--- src/rtl/kiwi_snd_pkg.sv ---
// Shared constants and the saturation helper for the Kiwi sound glue block.
package kiwi_snd_pkg;

  localparam logic [7:0] GAIN_UNITY = 8'h10;
  localparam logic [7:0] FM_GAIN    = 8'h10;
  localparam logic [7:0] PSG_GAIN   = 8'h10;

  localparam int NUM_CH = 4;
  localparam int SUM_W  = 22;

  localparam logic signed [SUM_W-1:0] SAT_MAX = 22'sd32767;
  localparam logic signed [SUM_W-1:0] SAT_MIN = -22'sd32768;

  typedef struct packed {
    logic        pk;
    logic [15:0] smp;
  } mix_t;

  function automatic mix_t sat16(input logic signed [SUM_W-1:0] s);
    mix_t r;
    r.pk  = 1'b0;
    r.smp = s[15:0];
    if (s > SAT_MAX) begin
      r.pk  = 1'b1;
      r.smp = 16'h7FFF;
    end else if (s < SAT_MIN) begin
      r.pk  = 1'b1;
      r.smp = 16'h8000;
    end
    return r;
  endfunction

endpackage

--- src/rtl/kiwi_edge_ff.sv ---
// Set/clear flip-flop: a set pulse wins over a simultaneous clear.
module kiwi_edge_ff (
  input  logic clk,
  input  logic rst_n,
  input  logic sigedge,
  input  logic clr,
  output logic q,
  output logic qn
);

  logic r_q;

  always_ff @(posedge clk or negedge rst_n) begin
    if (!rst_n)       r_q <= 1'b0;
    else if (sigedge) r_q <= 1'b1;
    else if (clr)     r_q <= 1'b0;
  end

  assign q  = r_q;
  assign qn = ~r_q;

endmodule

--- src/rtl/kiwi_snd_glue.sv ---
// Four-channel gain/mix/saturate audio path plus the vertical-blank interrupt.
module kiwi_snd_glue
  import kiwi_snd_pkg::*;
#(
  parameter int W0 = 16,
  parameter int W1 = 10,
  parameter int W2 = 16,
  parameter int W3 = 16
) (
  input  logic          clk,
  input  logic          rst_n,
  input  logic          cen,
  input  logic [W0-1:0] ch0,
  input  logic [W1-1:0] ch1,
  input  logic [W2-1:0] ch2,
  input  logic [W3-1:0] ch3,
  input  logic [7:0]    gain0,
  input  logic [7:0]    gain1,
  input  logic [7:0]    gain2,
  input  logic [7:0]    gain3,
  output logic [15:0]   mixed,
  output logic          peak,
  input  logic          lvbl,
  input  logic          irq_ack,
  output logic          int_n
);

  logic signed [15:0]      w_a [NUM_CH];
  logic        [7:0]       w_g [NUM_CH];
  logic signed [23:0]      w_p [NUM_CH];
  logic signed [19:0]      w_t [NUM_CH];
  logic signed [SUM_W-1:0] w_sum;
  mix_t                    w_mix;

  // Narrow channels are left-aligned so full scale is full scale for all.
  assign w_a[0] = 16'($signed(ch0)) << (16 - W0);
  assign w_a[1] = 16'($signed(ch1)) << (16 - W1);
  assign w_a[2] = 16'($signed(ch2)) << (16 - W2);
  assign w_a[3] = 16'($signed(ch3)) << (16 - W3);

  assign w_g[0] = gain0;
  assign w_g[1] = gain1;
  assign w_g[2] = gain2;
  assign w_g[3] = gain3;

  for (genvar i = 0; i < NUM_CH; i++) begin : g_ch
    assign w_p[i] = 24'(w_a[i]) * 24'($signed({1'b0, w_g[i]}));
    assign w_t[i] = 20'(w_p[i] >>> 4);
  end

  assign w_sum = SUM_W'(w_t[0]) + SUM_W'(w_t[1]) + SUM_W'(w_t[2]) + SUM_W'(w_t[3]);
  assign w_mix = sat16(w_sum);

  logic [15:0] r_mixed;
  logic        r_peak;

  always_ff @(posedge clk or negedge rst_n) begin
    if (!rst_n) begin
      r_mixed <= 16'h0000;
      r_peak  <= 1'b0;
    end else if (cen) begin
      r_mixed <= w_mix.smp;
      r_peak  <= w_mix.pk;
    end
  end

  assign mixed = r_mixed;
  assign peak  = r_peak;

  // r_seen1 blocks a false edge when lvbl is already low at reset release.
  logic r_lvbl;
  logic r_seen1;
  logic w_edge;
  logic w_q;

  always_ff @(posedge clk or negedge rst_n) begin
    if (!rst_n) begin
      r_lvbl  <= 1'b1;
      r_seen1 <= 1'b0;
    end else begin
      r_lvbl <= lvbl;
      if (lvbl) r_seen1 <= 1'b1;
    end
  end

  assign w_edge = r_seen1 & r_lvbl & ~lvbl;

  kiwi_edge_ff u_irq (
    .clk     (clk),
    .rst_n   (rst_n),
    .sigedge (w_edge),
    .clr     (irq_ack),
    .q       (w_q),
    .qn      (int_n)
  );

endmodule

--- config.mk ---
export PLATFORM = asap7
export DESIGN_NAME = kiwi_snd_glue
export DESIGN_NICKNAME = d
export VERILOG_FILES = /design/src/rtl/kiwi_snd_pkg.sv /design/src/rtl/kiwi_edge_ff.sv /design/src/rtl/kiwi_snd_glue.sv
export SDC_FILE = /design/constraint.sdc
export NUM_CORES = 1
export LEC_CHECK = 0
export BUFFER_PORTS_ARGS = -buffer_cell BUFx2_ASAP7_75t_R
export CAP_MARGIN = 20
export CORE_MARGIN = 3
export CORE_UTILIZATION = 60
export CORNER = BC
export CTS_BUF_LIST = BUFx8_ASAP7_75t_R
export DETAILED_ROUTE_END_ITERATION = 16
export GPL_ROUTABILITY_DRIVEN = 0
export PLACE_DENSITY = 0.88
export SYNTH_ARGS = -nofsm -noshare
export SYNTH_HDL_FRONTEND = slang
export SYNTH_SLANG_ARGS = --single-unit
export TNS_END_PERCENT = 1
--- constraint.sdc ---
# times in ps, capacitances in fF
create_clock -name clk -period 2410 [get_ports clk]
set_clock_uncertainty 10 [all_clocks]
set_input_delay 361.5 -clock clk [delete_from_list [all_inputs] [get_ports clk]]
set_output_delay 361.5 -clock clk [all_outputs]
set_load 10 [all_outputs]
--- asap7_excerpts/config.mk ---
# From asap7/config.mk (excerpt)
# The design's config.mk overrides what is set with ?=.
export DONT_USE_CELLS          = *x1p*_ASAP7* *xp*_ASAP7*
export DONT_USE_CELLS          += SDF* ICG*
export MIN_ROUTING_LAYER       ?= M2
export MIN_CLK_ROUTING_LAYER   ?= M4
export MAX_ROUTING_LAYER       ?= M7
--- asap7_excerpts/tech.lef ---
# From asap7/lef/asap7_tech_1x_201209.lef (excerpt)
LAYER M2
  TYPE ROUTING ;
  DIRECTION HORIZONTAL ;
  WIDTH 0.018 ;
  PITCH 0.045 0.036 ;
END M2
LAYER M3
  TYPE ROUTING ;
  DIRECTION VERTICAL ;
  PITCH 0.036 ;
  WIDTH 0.018 ;
END M3
LAYER M4
  TYPE ROUTING ;
  DIRECTION HORIZONTAL ;
  PITCH 0.048 ;
  WIDTH 0.024 ;
END M4
LAYER M5
  TYPE ROUTING ;
  DIRECTION VERTICAL ;
  PITCH 0.048 ;
  WIDTH 0.024 ;
END M5
LAYER M6
  TYPE ROUTING ;
  DIRECTION HORIZONTAL ;
  PITCH 0.064 ;
  WIDTH 0.032 ;
END M6
LAYER M7
  TYPE ROUTING ;
  DIRECTION VERTICAL ;
  PITCH 0.064 ;
  WIDTH 0.032 ;
  TYPE ROUTING ;
  DIRECTION VERTICAL ;
END M7
# From asap7/lef/asap7sc7p5t_28_R_1x_220121a.lef (excerpt)
SITE asap7sc7p5t
  CLASS CORE ;
  SIZE 0.054 BY 0.270 ;
END asap7sc7p5t
--- asap7_excerpts/setRC.tcl ---
# From asap7/setRC.tcl (excerpt)
# kohm/um and fF/um, for estimates until the routed wires are extracted.
set_layer_rc -layer M2 -resistance 4.62311E-02 -capacitance 1.84542E-01
set_layer_rc -layer M3 -resistance 3.63251E-02 -capacitance 1.53955E-01
set_layer_rc -layer M4 -resistance 2.03083E-02 -capacitance 1.89434E-01
set_layer_rc -layer M5 -resistance 1.93005E-02 -capacitance 1.71593E-01
set_layer_rc -layer M6 -resistance 1.18619E-02 -capacitance 1.76146E-01
set_layer_rc -layer M7 -resistance 1.25311E-02 -capacitance 1.47030E-01
set_wire_rc -signal -resistance 3.23151E-02 -capacitance 1.73323E-01
set_wire_rc -clock -resistance 5.13971E-02 -capacitance 1.44549E-01
--- asap7_excerpts/cells.lib ---
/* Excerpt of the cell library that the flow read, with its values unchanged. It holds, for a
   selection of cell families, the type with the most total area after synthesis of run 1. It also
   covers part of the worst setup path after synthesis of run 1. Some of that path's arcs have their
   delay table, with only the index points near the path's slews and loads. Where several tables fit
   an arc's edges, the slowest sets its delay; tables that set no delay on this path are left out.
   Further tables are examples, with their first few index points only. All files have the units and
   conditions of the first. Other cells, attributes and tables are omitted. */
/* asap7/lib/NLDM/asap7sc7p5t_AO_RVT_FF_nldm_211120.lib.gz */
library (asap7sc7p5t_AO_RVT_FF_nldm_211120) {
  delay_model : table_lookup;
  capacitive_load_unit (1,ff);
  leakage_power_unit : "1pW";
  time_unit : "1ps";
  voltage_unit : "1V";
  input_threshold_pct_fall : 50;
  input_threshold_pct_rise : 50;
  nom_temperature : 0;
  nom_voltage : 0.77;
  output_threshold_pct_fall : 50;
  output_threshold_pct_rise : 50;
  slew_lower_threshold_pct_fall : 10;
  slew_lower_threshold_pct_rise : 10;
  slew_upper_threshold_pct_fall : 90;
  slew_upper_threshold_pct_rise : 90;
  operating_conditions (PVT_0P77V_0C) {
    process : 1;
    temperature : 0;
    voltage : 0.77;
  }
  lu_table_template (delay_template_7x7_x1) {
    variable_1 : input_net_transition;
    variable_2 : total_output_net_capacitance;
  }
  cell (AO211x2_ASAP7_75t_R) {
    area : 0.23328;
    pin (Y) {
      direction : output;
      function : "(A1 * A2) + (B) + (C)";
      max_capacitance : 92.16;
      timing () {
        related_pin : "C";
        timing_sense : positive_unate;
        timing_type : combinational;
        when : "(A1 * !A2 * !B)";
        cell_fall (delay_template_7x7_x1) {
          index_1 ("5, 10");
          index_2 ("2.88, 5.76, 11.52");
          values ( \
            "18.5376, 22.6648, 29.91", \
            "19.9253, 24.1194, 31.3648" \
          );
        }
      }
    }
    pin (A1) {
      direction : input;
      capacitance : 0.99904;
    }
    pin (A2) {
      direction : input;
      capacitance : 0.946684;
    }
    pin (B) {
      direction : input;
      capacitance : 0.903784;
    }
    pin (C) {
      direction : input;
      capacitance : 0.944065;
    }
  }
}
/* asap7/lib/NLDM/asap7sc7p5t_INVBUF_RVT_FF_nldm_220122.lib.gz */
library (asap7sc7p5t_INVBUF_RVT_FF_nldm_211120) {
  lu_table_template (delay_template_7x7_x1) {
    variable_1 : input_net_transition;
    variable_2 : total_output_net_capacitance;
  }
  cell (BUFx2_ASAP7_75t_R) {
    area : 0.0729;
    pin (Y) {
      direction : output;
      function : "A";
      max_capacitance : 92.16;
      timing () {
        related_pin : "A";
        timing_sense : positive_unate;
        timing_type : combinational;
        cell_fall (delay_template_7x7_x1) {
          index_1 ("5, 10, 20, 40");
          index_2 ("5.76, 11.52, 23.04");
          values ( \
            "19.421, 26.363, 39.8217", \
            "21.0313, 27.9712, 41.4448", \
            "24.1683, 31.066, 44.5322", \
            "29.1814, 36.1697, 49.6531" \
          );
        }
      }
    }
    pin (A) {
      direction : input;
      capacitance : 0.577042;
    }
  }
  cell (INVx1_ASAP7_75t_R) {
    area : 0.04374;
    pin (Y) {
      direction : output;
      function : "!A";
      max_capacitance : 46.08;
      timing () {
        related_pin : "A";
        timing_sense : negative_unate;
        timing_type : combinational;
        cell_rise (delay_template_7x7_x1) {
          index_1 ("10, 20, 40, 80");
          index_2 ("0.72, 1.44, 2.88, 5.76");
          values ( \
            "6.61307, 8.77241, 12.5882, 20.1878", \
            "8.68634, 11.5546, 16.0743, 23.6779", \
            "11.5826, 15.3862, 21.4407, 30.6086", \
            "15.5679, 20.7902, 28.861, 41.2033" \
          );
        }
      }
    }
    pin (A) {
      direction : input;
      capacitance : 0.683716;
    }
  }
}
/* asap7/lib/NLDM/asap7sc7p5t_OA_RVT_FF_nldm_211120.lib.gz */
library (asap7sc7p5t_OA_RVT_FF_nldm_211120) {
  lu_table_template (delay_template_7x7_x1) {
    variable_1 : input_net_transition;
    variable_2 : total_output_net_capacitance;
  }
  cell (OA21x2_ASAP7_75t_R) {
    area : 0.10206;
    pin (Y) {
      direction : output;
      function : "(A1 * B) + (A2 * B)";
      max_capacitance : 92.16;
      timing () {
        related_pin : "A2";
        timing_sense : positive_unate;
        timing_type : combinational;
        cell_rise (delay_template_7x7_x1) {
          index_1 ("10, 20, 40");
          index_2 ("1.44, 2.88");
          values ( \
            "16.5926, 19.1316", \
            "19.3188, 21.8512", \
            "23.0486, 25.6471" \
          );
        }
      }
    }
    pin (A1) {
      direction : input;
      capacitance : 0.618357;
    }
    pin (A2) {
      direction : input;
      capacitance : 0.64849;
    }
    pin (B) {
      direction : input;
      capacitance : 0.636321;
    }
  }
}
/* asap7/lib/NLDM/asap7sc7p5t_SIMPLE_RVT_FF_nldm_211120.lib.gz */
library (asap7sc7p5t_SIMPLE_RVT_FF_nldm_250407) {
  lu_table_template (delay_template_7x7) {
    variable_1 : input_net_transition;
    variable_2 : total_output_net_capacitance;
  }
  power_lut_template (power_template_7x7) {
    variable_1 : input_transition_time;
    variable_2 : total_output_net_capacitance;
  }
  cell (AND2x2_ASAP7_75t_R) {
    area : 0.08748;
    cell_leakage_power : 91.3895;
    leakage_power () {
      value : 91.3895;
    }
    pin (Y) {
      direction : output;
      function : "(A * B)";
      max_capacitance : 92.16;
      timing () {
        related_pin : "B";
        timing_sense : positive_unate;
        timing_type : combinational;
        cell_fall (delay_template_7x7) {
          index_1 ("5, 10");
          index_2 ("1.44, 2.88, 5.76");
          values ( \
            "13.9294, 16.1726, 19.993", \
            "15.5715, 17.8149, 21.6388" \
          );
        }
      }
    }
    pin (A) {
      direction : input;
      capacitance : 0.565527;
    }
    pin (B) {
      direction : input;
      capacitance : 0.577011;
    }
  }
  cell (FAx1_ASAP7_75t_R) {
    area : 0.20412;
    cell_leakage_power : 145.43;
    leakage_power () {
      value : 145.43;
    }
    pin (CON) {
      direction : output;
      function : "(!A * !B) + (!A * !CI) + (!B * !CI)";
      max_capacitance : 46.08;
      internal_power () {
        related_pin : "CI";
        rise_power (power_template_7x7) {
          index_1 ("5, 10, 20");
          index_2 ("0.72, 1.44");
          values ( \
            "0.563796, 0.567679", \
            "0.555499, 0.561588", \
            "0.542444, 0.551325" \
          );
        }
      }
    }
    pin (SN) {
      direction : output;
      function : "(A * B * !CI) + (A * !B * CI) + (!A * B * CI) + (!A * !B * !CI)";
      max_capacitance : 46.08;
    }
    pin (A) {
      direction : input;
      capacitance : 2.04328;
    }
    pin (B) {
      direction : input;
      capacitance : 2.24198;
    }
    pin (CI) {
      direction : input;
      capacitance : 1.65129;
    }
  }
  cell (MAJx2_ASAP7_75t_R) {
    area : 0.13122;
    pin (Y) {
      direction : output;
      function : "(A * B) + (A * C) + (B * C)";
      max_capacitance : 92.16;
      timing () {
        related_pin : "C";
        timing_sense : positive_unate;
        timing_type : combinational;
        when : "(A * !B)";
        cell_rise (delay_template_7x7) {
          index_1 ("10, 20");
          index_2 ("1.44, 2.88");
          values ( \
            "18.2485, 20.8352", \
            "20.1717, 22.7621" \
          );
        }
      }
    }
    pin (A) {
      direction : input;
      capacitance : 0.660089;
    }
    pin (B) {
      direction : input;
      capacitance : 1.2507;
    }
    pin (C) {
      direction : input;
      capacitance : 1.07706;
    }
  }
  cell (XNOR2x2_ASAP7_75t_R) {
    area : 0.16038;
    cell_leakage_power : 154.365;
    leakage_power () {
      value : 154.365;
    }
    pin (Y) {
      direction : output;
      function : "(A * B) + (!A * !B)";
      max_capacitance : 92.16;
    }
    pin (A) {
      direction : input;
      capacitance : 1.08224;
    }
    pin (B) {
      direction : input;
      capacitance : 1.01434;
    }
  }
}
* Word-level counts from Yosys, hierarchy flattened
Index checks and enable logic that the tools add are counted.
** Word-level totals
- Register bits :: 20
- Logic and storage cells :: 23
** Operators by class
- Reductions and logical operators :: 1
- Bitwise gates (word level) :: 4
- Multiplexer cells :: 4
- $lt $le $gt $ge :: 2
- $mul :: 4
- Add/subtract/negate cells :: 3
** Operator list (number)
- $mul 16x9->24 :: 3
- $mux 17 :: 2
- $add 21x20->22 :: 1
- $add 22x20->22 :: 1
- $gt 22x16->1 const B :: 1
- $lt 22x16->1 const B :: 1
- $add 20x20->21 :: 1
- $mul 10x9->18 :: 1
- $and 1x1->1 :: 2
- $mux 1 :: 2
- $not 1->1 :: 2
- $reduce_bool 2->1 :: 1

* Longest topological paths before layout
Gate-level depths: netlist of run 1.
- Word-level depth :: 7
- Depth in mapped cells :: 38

* Modules after synthesis
A second synthesis of run 1 with hierarchy kept.
** Second synthesis, totals
- Cells, all modules :: 2498
- Area total of the unflattened synthesis :: 274.891 um2
** By module, submodules not included
- kiwi_snd_glue :: cells an instance 2493, times used 1, sequential area each 7.203 um2, area each 274.250 um2
- kiwi_edge_ff :: cells an instance 5, times used 1, sequential area each 0.379 um2, area each 0.642 um2

* Worst setup path before layout of run 1
OpenSTA, ideal clock, no wires.
- Path kind :: input -> register
- Start :: in gain3[0]
- End :: reg r_mixed[10], in the netlist mixed[10]
- Data arrival time :: 1204.5 ps
- Required time :: 2385.1 ps
- Path buffers :: 3
- Cell stages on the path :: 34
- Path slack :: 1180.6 ps
- Cells stage by stage :: BUFx2 -> BUFx2 -> AND2x2 -> FAx1 -> INVx1 -> FAx1 -> XOR2x2 -> FAx1 -> INVx1 -> OA21x2 -> AO22x1 -> MAJx2 -> OAI21x1 -> OA211x2 -> OA222x2 -> OR4x1 -> OA211x2 -> MAJx2 -> MAJx2 -> MAJx2 -> MAJx2 -> XOR2x2 -> FAx1 -> FAx1 -> AO22x1 -> AO21x1 -> AND2x2 -> OA21x2 -> AND3x1 -> OR3x1 -> AO211x2 -> AOI211x1 -> BUFx6f -> AO221x2
** Between the ends
- Cells in the longest elaborated chain, start to end :: 5
** RTL lines
- start: declaration :: RTL line kiwi_snd_glue.sv:20 : input logic [7:0] gain3,
- $mul 16x9->24 * :: RTL line kiwi_snd_glue.sv:47 : assign w_p[i] = 24'(w_a[i]) * 24'($signed({1'b0, w_g[i]}));
- $add 22x20->22 * :: RTL line kiwi_snd_glue.sv:51 : assign w_sum = SUM_W'(w_t[0]) + SUM_W'(w_t[1]) + SUM_W'(w_t[2]) + SUM_W'(w_t[3]);
- $lt 22x16->1 :: RTL line kiwi_snd_pkg.sv:26 : end else if (s < SAT_MIN) begin
- $mux 17 :: RTL line kiwi_snd_pkg.sv:26
- $mux 17 * :: RTL line kiwi_snd_pkg.sv:23 : if (s > SAT_MAX) begin
- end signal: assignment :: RTL line kiwi_snd_glue.sv:62 : r_mixed <= w_mix.smp;
- end: declaration :: RTL line kiwi_snd_glue.sv:54 : logic [15:0] r_mixed;
Mark *: on every way between the ends. The rest lies on a longest branch, timed or not.
A chain may end at the register's enable or synchronous reset.

* Worst setup path in the final report of run 1
- Start :: in gain2[3]
- End :: reg r_mixed[8], in the netlist mixed[8]
** Between the ends
- Cells in the longest elaborated chain, start to end :: 6
** RTL lines
- start: declaration :: RTL line kiwi_snd_glue.sv:19 : input logic [7:0] gain2,
- $mul 16x9->24 * :: RTL line kiwi_snd_glue.sv:47
- $add 21x20->22 * :: RTL line kiwi_snd_glue.sv:51
- $add 22x20->22 * :: RTL line kiwi_snd_glue.sv:51
- $lt 22x16->1 :: RTL line kiwi_snd_pkg.sv:26
- $mux 17 :: RTL line kiwi_snd_pkg.sv:26
- $mux 17 * :: RTL line kiwi_snd_pkg.sv:23
Marked as above.

* The excerpt's cells in the synthesized netlist of run 1
** Instances and area
- FAx1 :: number 369, area 75.320 um2
- AND2x2 :: number 450, area 39.366 um2
- XNOR2x2 :: number 200, area 32.076 um2
- INVx1 :: number 596, area 26.069 um2
- MAJx2 :: number 90, area 11.810 um2
- BUFx2 :: number 129, area 9.404 um2
- OA21x2 :: number 44, area 4.491 um2
- AO211x2 :: number 7, area 1.633 um2
- other types (41) :: number 632, area 77.726 um2
- all cells :: number 2517, area 277.895 um2

* Slew, load and delay along the worst setup path after synthesis of run 1
OpenSTA, ideal clock, no wires.
** Launch
- Path kind :: input -> register
- Arrival at the input port :: 361.5 ps
** Arcs
- BUFx2 :: timing arc A -> Y, edges fall -> fall, input slew 0.0 ps, load capacitance 7.14 fF, cell delay 19.5 ps, output arrival 381.0 ps
- BUFx2 :: timing arc A -> Y, edges fall -> fall, input slew 20.6 ps, load capacitance 6.03 fF, cell delay 24.6 ps, output arrival 405.6 ps
- AND2x2 :: timing arc A -> Y, edges fall -> fall, input slew 18.1 ps, load capacitance 2.04 fF, cell delay 20.1 ps, output arrival 425.8 ps
- FAx1 :: timing arc A -> SN, edges fall -> fall, input slew 8.8 ps, load capacitance 0.68 fF, cell delay 27.5 ps, output arrival 453.2 ps
- INVx1 :: timing arc A -> Y, edges fall -> rise, input slew 19.4 ps, load capacitance 2.04 fF, cell delay 13.2 ps, output arrival 466.5 ps
- FAx1 :: timing arc A -> SN, edges rise -> fall, input slew 16.9 ps, load capacitance 2.09 fF, cell delay 47.0 ps, output arrival 513.5 ps
- XOR2x2 :: timing arc A -> Y, edges fall -> rise, input slew 37.2 ps, load capacitance 2.24 fF, cell delay 32.3 ps, output arrival 545.8 ps
- FAx1 :: timing arc B -> SN, edges rise -> fall, input slew 11.9 ps, load capacitance 4.09 fF, cell delay 69.8 ps, output arrival 615.7 ps
- INVx1 :: timing arc A -> Y, edges fall -> rise, input slew 61.9 ps, load capacitance 0.65 fF, cell delay 13.3 ps, output arrival 629.0 ps
- OA21x2 :: timing arc A2 -> Y, edges rise -> rise, input slew 16.3 ps, load capacitance 0.47 fF, cell delay 16.6 ps, output arrival 645.6 ps
- AO22x1 :: timing arc B2 -> Y, edges rise -> rise, input slew 6.8 ps, load capacitance 2.15 fF, cell delay 20.3 ps, output arrival 665.8 ps
- MAJx2 :: timing arc C -> Y, edges rise -> rise, input slew 17.2 ps, load capacitance 2.15 fF, cell delay 20.9 ps, output arrival 686.8 ps
- [... 11 more ...]
- FAx1 :: timing arc B -> CON, edges fall -> rise, input slew 38.5 ps, load capacitance 2.78 fF, cell delay 36.0 ps, output arrival 992.5 ps
- FAx1 :: timing arc CON -> SN, edges rise -> fall, input slew 50.3 ps, load capacitance 2.41 fF, cell delay 23.7 ps, output arrival 1016.2 ps
- AO22x1 :: timing arc A2 -> Y, edges fall -> fall, input slew 44.0 ps, load capacitance 0.63 fF, cell delay 24.7 ps, output arrival 1040.9 ps
- AO21x1 :: timing arc B -> Y, edges fall -> fall, input slew 8.8 ps, load capacitance 1.19 fF, cell delay 17.2 ps, output arrival 1058.1 ps
- AND2x2 :: timing arc B -> Y, edges fall -> fall, input slew 9.4 ps, load capacitance 2.81 fF, cell delay 17.5 ps, output arrival 1075.7 ps
- OA21x2 :: timing arc A2 -> Y, edges fall -> fall, input slew 10.5 ps, load capacitance 2.46 fF, cell delay 20.2 ps, output arrival 1095.8 ps
- AND3x1 :: timing arc B -> Y, edges fall -> fall, input slew 12.2 ps, load capacitance 0.65 fF, cell delay 12.9 ps, output arrival 1108.7 ps
- OR3x1 :: timing arc C -> Y, edges fall -> fall, input slew 6.1 ps, load capacitance 0.94 fF, cell delay 20.7 ps, output arrival 1129.5 ps
- AO211x2 :: timing arc C -> Y, edges fall -> fall, input slew 9.7 ps, load capacitance 4.92 fF, cell delay 22.8 ps, output arrival 1152.3 ps
- AOI211x1 :: timing arc C -> Y, edges fall -> rise, input slew 16.2 ps, load capacitance 2.39 fF, cell delay 18.2 ps, output arrival 1170.5 ps
- BUFx6f :: timing arc A -> Y, edges rise -> rise, input slew 28.6 ps, load capacitance 5.27 fF, cell delay 18.2 ps, output arrival 1188.7 ps
- AO221x2 :: timing arc C -> Y, edges rise -> rise, input slew 9.3 ps, load capacitance 0.62 fF, cell delay 15.8 ps, output arrival 1204.5 ps
** At the end point
- Data arrival time :: 1204.5 ps
- Required time :: 2385.1 ps
- Path slack :: 1180.6 ps

==> results of run 1 <==
-- flip-flops by register name, summed over array words and instances (netlist names) --
| register | cells |
|---|---|
| mixed | 16 |
| peak | 1 |
| r_lvbl | 1 |
| r_seen1 | 1 |
| u_irq.q | 1 |
-- cell type report --
type	count	area share
clock buffers	4	0.00249
inverters	598	0.0933
multi-input cells	1756	0.829
flip-flops and latches	20	0.0270
well taps	156	0.0162
tie cells	20	0.00311
repair buffers	112	0.0290
-- per-layer routing --
metal	up-vias	share of wire	global-route usage
M2	10914	0.33	0.192
M3	1272	0.52	0.178
M4	97	0.12	0.0201
M1	6714	-	-
M5	0	0.030	0.0157
M7	-	0	0
M6	0	0	0
-- worst register-to-register path: stages, from the launching register on --
cell         delay, ps
DFFASRHQNx1         39
INVx1               15
AO221x2             28
-- cell families (layout without fill, tap and decap cells) --
logic type	after synthesis	in the layout	share of synthesized area
other cells	1	20	0.000157
simple gates	754	754	0.241
xor+xnor	295	295	0.171
compound gates	248	248	0.113
fa+ha+maj	459	459	0.314
buf+inv	740	714	0.134
flops	20	20	0.0273
-- per-stage QoR --
| stage | setup WS, ps | std cells | cell area (um2) | hold WS (ps) |
|---|---|---|---|---|
| 5_1_grt | 1095 | 2666 | 281 | 28.2 |
| 3_5_place_dp | 1100 | 2662 | 281 | 26.8 |
| 2_1_floorplan | 1181 | 2536 | 279 | 25.6 |
| 4_1_cts | 1138 | 2666 | 281 | 27.4 |
| 3_3_place_gp | 1119 | 2662 | 281 | 27.0 |
| 6_report | 1132 | 2666 | 281 | 27.2 |
-- final timing paths --
path | startpoint | end | slack (ps) | cells past startpoint
hold / removal | r_seen1 | r_seen1 | 27 | 1
max in group asynchronous | rst_n | r_lvbl | 2036 | 1
setup reg to reg | mixed[10] | mixed[10] | 2306 | 2
min in group asynchronous | rst_n | r_seen1 | 325 | 1
hold reg to reg | r_seen1 | r_seen1 | 27 | 1
setup / recovery | gain2[3] | mixed[8] | 1132 | 34
-- placed cells by master (no fill, tap or decap), types with 30 or more instances in the layout --
master,netlist,routed
BUFx2,129,112
INVx1,596,596
NAND2x1,103,103
XOR2x2,84,84
OR2x2,30,30
AO21x1,53,53
NOR2x1,34,34
XNOR2x2,200,200
MAJx2,90,90
AND2x2,450,450
AND3x1,70,70
OA21x2,44,44
FAx1,369,369
==> metrics.cfg, run 1 <==
[logic_synthesis]
synth_top_cells_by_count=INVx1 (596), AND2x2 (450), FAx1 (369)
ys_seq_area_frac=0.0273
synth_top_cell_by_area=FAx1
async_reset_ff_frac=1.00
yosysTopAreaCellShare=0.271
syn_area_per_cell_um2=0.110
syn_area_um2=278
ys_ff_latch=20
yosysMostFrequentCell=INVx1
netlist_top_cells_area=FAx1 (27%), AND2x2 (14%), XNOR2x2 (12%)
syn_inst=2517
ys_warn_count=1
synth_flop_cell=DFFASRHQNx1
synthDistinctLibCells=49

[place]
place.port_buffers=112
dpl.hpwl_mm=4.67

[job]
max_cap_violations=0

[detailed_routing]
routedLengthm2_mm=1.72
vias_per_cell=7.13
drt-total-wl_mm=5.28
vias=18997
drtIter0Drc=499
ant_nets=0
dr_wl_m3_mm=2.76
wl_per_cell_um=1.98
routed-wl-m4_um=644
drc=0
firstDrtPassIters=4

[timing]
max_freq_ghz=0.783
final-max-slew-violation-count=0
finalCriticalPeriod_ps=1278
rsz0062_at_grt=no
hold_viol=0
setup-violations-final=0
maxSlewHeadroom=0.382
worst_pin_slew_ps=198
finalCritPeriodShare=0.530
tns_ps=0

[worst_setup_path]
critPathKind=in2reg
critPathTopFamily=adder cells
critPathMaxStageDelay_ps=109
cp_common_cell=FAx1
crit_buf_inv=4
cp-start-kind=primary input
slowest_stage=FAx1
end_kind=flop
cp_max_fo=20
crit_arrival_ps=1289
crit_required_ps=2421

[clock_tree]
ctsHoldBuffers=0
post_cts_resized=0
clk_latency_ps=34
cts_buffers=3
htree_levels=1
cts-root-buf=BUFx8
cts_setup_buffers=0
path_clk_slew_ps=11
cts_max_path_buffers=2
tritoncts=built
cts_sinks=20

[floorplan]
start_util=0.614
die_area_um2=757
die_h_um=27.5
num_io_pins=113
core_area_um2=453
die_w_um=27.5
rows=78

[layout]
area_growth_pct=1.20
n_antenna_cell=0
final_nets=2975
final_util=0.621
drive_gt1_frac=0.432
multi_input_area_um2=233
regArea_um2=7.58
n_fill_cell=2138

[global_routing]
grt.overflow.total=0
grt_max_degree=25
grt_usage=0.0841
grt_pass1_vias=18572
grt_first_pass_wirelength_mm=8.85

[status]
status=completed

[min_path]
hp-class=reg2reg

Power of run 1 is not shown: default switching activity piles up to over one toggle a cycle in this logic, so the estimate is an artifact.
==> run 2: changes to the inputs <==
- CORE_UTILIZATION: 60 -> 58
- PLACE_DENSITY: 0.88 -> 0.89
- clock period: 2410 -> 1095 ps (I/O delays scaled with it)
==> metrics.cfg, run 2 (synthesis gave the netlist of run 1 again) <==
[worst_setup_path]
cp-start-kind=primary input  ; unchanged
r2r-start=peak  ; was mixed[10]
r2r_cells=2  ; unchanged
cp_max_fo=18  ; was 20
crit_arrival_ps=1071  ; was 1289 ps
critPathCapture=mixed[2]  ; was mixed[8]
crit_buf_inv=3  ; was 4
crit_start=gain3[0]  ; was gain2[3]
critPathTopFamily=adder cells  ; unchanged
rrSetupSlack_ps=992  ; was 2306 ps
cp.depth=32  ; was 34
critPathKind=in2reg  ; unchanged
r2r_end=peak  ; was mixed[10]
crit_required_ps=1106  ; was 2421 ps
end_kind=flop  ; unchanged
slowest_stage=FAx1  ; unchanged
critPathMaxStageDelay_ps=76  ; was 109 ps

[job]
max_cap_violations=0  ; unchanged

[place]
place.port_buffers=112  ; unchanged
place_inst=2669  ; was 2,662
dp_slack_ps=-17.5  ; was 1100 ps
placed_cell_area_um2=281  ; about the same
dpl.hpwl_mm=4.75  ; was 4.67 mm

[min_path]
min_path_cells=1  ; unchanged
hp-class=reg2reg  ; unchanged

[layout]
area_growth_pct=1.45  ; was 1.20%
final_common_cell=INVx1  ; unchanged
final_cell_mix=INVx1 (596), AND2x2 (450), FAx1 (369)  ; unchanged
fin_cells=2678  ; was 2,666
final_nets=2983  ; was 2,975
n_fill_cell=2079  ; was 2,138
drive_gt1_frac=0.434  ; was 0.432
largest_reg_flops=16  ; unchanged
final_design_area_no_fill_um2=282  ; was 281 um2
n_antenna_cell=0  ; unchanged

[timing]
worst_pin_slew_ps=196  ; was 198 ps
max_freq_ghz=0.943
setup-violations-final=0  ; unchanged
hold-worst-slack_ps=27.1  ; was 27.2 ps
maxSlewHeadroom=0.389  ; was 0.382
finalCritPeriodShare=0.969
hold_viol=0  ; unchanged
layout_setup_ws_ps=34.4  ; was 1132 ps
rsz0062_at_grt=no  ; unchanged
finalCriticalPeriod_ps=1061
final-max-slew-violation-count=0  ; unchanged

[global_routing]
grt_max_degree=25  ; unchanged
grt.overflow.total=0  ; unchanged
grt_first_pass_wirelength_mm=8.94  ; was 8.85 mm
grt_usage=0.0840  ; was 0.0841
grt_pass1_vias=18770  ; was 18,572

[floorplan]
die_w_um=27.9  ; was 27.5 um
die_area_um2=778  ; was 757 um2
start_util=0.590  ; was 0.614
rows=80  ; was 78
num_io_pins=113  ; unchanged
die_h_um=27.9  ; was 27.5 um
core_area_um2=471  ; was 453 um2

[clock_tree]
cts-root-buf=BUFx8  ; unchanged
ctsHoldBuffers=0  ; unchanged
cts_sinks=20  ; unchanged
path_clk_slew_ps=11  ; about the same
clk_latency_ps=34  ; about the same
htree_levels=1  ; unchanged
cts_setup_buffers=0  ; unchanged
cts_max_path_buffers=2  ; unchanged
tritoncts=built  ; unchanged
cts_buffers=3  ; unchanged
post_cts_resized=0  ; unchanged

[detailed_routing]
top_layer_used=M5  ; unchanged
drtIter0Drc=519  ; was 499
ant_nets=0  ; unchanged
vias=18963  ; was 18,997
drt-total-wl_mm=5.31  ; was 5.28 mm
wl_per_cell_um=1.98  ; about the same
firstDrtPassIters=4  ; unchanged
dr_wl_m3_mm=2.74  ; was 2.76 mm
routedLengthm2_mm=1.73  ; was 1.72 mm
routed-wl-m4_um=644  ; unchanged
vias_per_cell=7.08  ; was 7.13
drc=0  ; unchanged

[status]
status=completed  ; unchanged

==> run 2: cell count changes in the layout (fill, tap and decap cells not counted) <==
cell / before / now
BUFx3: 0 / 8
BUFx8: 4 / 3
INVx3: 0 / 1
==> run 2: metrics by stage <==
step	setup TNS, ps	util
2_1_floorplan	0	-
3_3_place_gp	0	0.596
3_5_place_dp	-201	0.596
4_1_cts	0	0.597
5_1_grt	0	0.598
6_report	0	0.598
==> run 2: how the worst min path moves through the flow <==
stage / startpoint / end
6_report: r_seen1 / r_seen1
5_1_grt: r_seen1 / r_seen1
4_1_cts: r_seen1 / r_seen1
3_5_place_dp: r_seen1 / r_seen1
3_3_place_gp: r_seen1 / r_seen1
2_1_floorplan: r_seen1 / r_seen1
==> run 2: routing by layer <==
layer  up-vias  GRT usage
M7           -          0
M2       10911      0.194
M6           0          0
M3        1233      0.177
M1        6728          -
M5           0     0.0164
M4          91     0.0174
==> run 2: layout make-up <==
cell class / instances / area (um2) / share of cell area
repair buffers: 120 / 8.86 / 0.0314
clock inverters: 1 / 0.0729 / 0.000259
well taps: 160 / 4.67 / 0.0165
clock buffers: 3 / 0.525 / 0.00186
inverters: 598 / 26.2 / 0.0931
tie cells: 20 / 0.875 / 0.00310
multi-input cells: 1756 / 233 / 0.827
flip-flops and latches: 20 / 7.58 / 0.0269
Power of run 2 is left out for the same reason.
==> run 3: changes to the inputs <==
- BUFFER_PORTS_ARGS: -buffer_cell BUFx2_ASAP7_75t_R -> not set
- CORE_UTILIZATION: 58 -> 60
- DONT_BUFFER_PORTS: not set -> 1
==> metrics.cfg, run 3 (synthesis gave the netlist of run 1 again) <==
[worst_setup_path]
r2r_cells=2  ; unchanged
crit_required_ps=1106  ; about the same
slowest_stage=FAx1  ; unchanged
crit_arrival_ps=1067  ; was 1071 ps
end_kind=flop  ; unchanged
cp_common_cell=FAx1
cp_max_fo=17  ; was 18
critPathMaxStageDelay_ps=98  ; was 76 ps
r2r_end=mixed[9]  ; was peak
critPathKind=in2reg  ; unchanged
rrSetupSlack_ps=954  ; was 992 ps
r2r-start=mixed[9]  ; was peak
cp-start-kind=primary input  ; unchanged
crit_start=gain2[0]  ; was gain3[0]

[min_path]
min_to=r_seen1  ; unchanged
hold_start=r_seen1  ; unchanged
hp-class=reg2reg  ; unchanged
min_path_cells=1  ; unchanged

[layout]
n_antenna_cell=0  ; unchanged
fin_cells=2554  ; was 2,678
largest_reg_flops=16  ; unchanged
multi_input_area_um2=233  ; unchanged
final_cell_mix=INVx1 (596), AND2x2 (450), FAx1 (369)  ; unchanged
drive_gt1_frac=0.406  ; was 0.434
final_common_cell=INVx1  ; unchanged
regArea_um2=7.58  ; unchanged
final_nets=2863  ; was 2,983
area_growth_pct=-1.78  ; was 1.45%
n_fill_cell=2117  ; was 2,079

[place]
dpl.hpwl_mm=4.82  ; was 4.75 mm
place.port_buffers=0  ; was 112
place_inst=2550  ; was 2,669

[clock_tree]
htree_levels=1  ; unchanged
ctsHoldBuffers=0  ; unchanged
tritoncts=built  ; unchanged
cts-root-buf=BUFx8  ; unchanged
cts_max_path_buffers=2  ; unchanged
cts_setup_buffers=0  ; unchanged
post_cts_resized=0  ; unchanged
path_clk_slew_ps=12  ; was 11 ps
cts_sinks=20  ; unchanged
cts_buffers=3  ; unchanged
clk_latency_ps=35  ; was 34 ps

[floorplan]
rows=78  ; was 80
num_io_pins=113  ; unchanged
die_w_um=27.5  ; was 27.9 um
core_area_um2=453  ; was 471 um2
die_area_um2=757  ; was 778 um2
die_h_um=27.5  ; was 27.9 um
start_util=0.614  ; was 0.590

[status]
status=completed  ; unchanged

[detailed_routing]
vias_per_cell=7.22  ; was 7.08
drc=0  ; unchanged
drt-total-wl_mm=5.37  ; was 5.31 mm
wl_per_cell_um=2.10  ; was 1.98 um
drtIter0Drc=512  ; was 519
ant_nets=0  ; unchanged
firstDrtPassIters=4  ; unchanged
vias=18449  ; was 18,963

[timing]
worst_pin_slew_ps=194  ; was 196 ps
final-max-slew-violation-count=0  ; unchanged
finalCritPeriodShare=0.965  ; was 0.969
tns_ps=0  ; unchanged
rsz0062_at_grt=no  ; unchanged
maxSlewHeadroom=0.395  ; was 0.389
hold_viol=0  ; unchanged
finalCriticalPeriod_ps=1057  ; was 1061 ps
setup-violations-final=0  ; unchanged
max_freq_ghz=0.946  ; was 0.943 GHz

[global_routing]
grt_pass1_vias=18340  ; was 18,770
grt_first_pass_wirelength_mm=8.84  ; was 8.94 mm
grt_usage=0.0851  ; was 0.0840
grt_max_degree=25  ; unchanged
grt.overflow.total=0  ; unchanged

[job]
max_cap_violations=0  ; unchanged

run 3: worst max-delay path by stage:
stage	end	cells after the start
3_3_place_gp	mixed[1]	33
6_report	mixed[1]	33
4_1_cts	mixed[9]	33
5_1_grt	mixed[9]	33
2_1_floorplan	mixed[10]	34
3_5_place_dp	mixed[1]	33
run 3: metrics by stage:
stage	hold WS [ps]	instance area [um2]	util	setup slack, ps
after floorplan	25.6	279	-	62.9
after global placement	27.0	272	0.602	37.2
after detailed placement	26.7	272	0.602	13.1
after CTS	27.8	273	0.603	50.2
after global routing	28.6	273	0.603	19.1
final	27.7	273	0.603	38.4
run 3: per-layer routing:
metal | track usage | wire length (um) | vias up
M1 | - | - | 6488
M2 | 0.177 | 1630 | 10526
M3 | 0.190 | 2900 | 1313
M4 | 0.0270 | 676 | 120
M5 | 0.0146 | 164 | 2
M6 | 0 | 0 | 0
M7 | 0 | 0 | -
run 3: critical path, delay by kind of cell:
family / cells / cell delay (ps)
buf+inv: 3 / 43
compound gates: 12 / 306
fa+ha+maj: 11 / 418
simple gates: 6 / 98
xor+xnor: 1 / 28
run 3: cell type report:
| class | instances | area share |
|---|---|---|
| Multi-Input combinational cell | 1756 | 0.854 |
| Inverter | 598 | 0.0961 |
| Sequential cell | 20 | 0.0278 |
| Tap cell | 156 | 0.0167 |
| Tie cell | 20 | 0.00320 |
| Clock buffer | 3 | 0.00192 |
| Clock inverter | 1 | 0.000267 |
Power of run 3 is left out for the same reason.
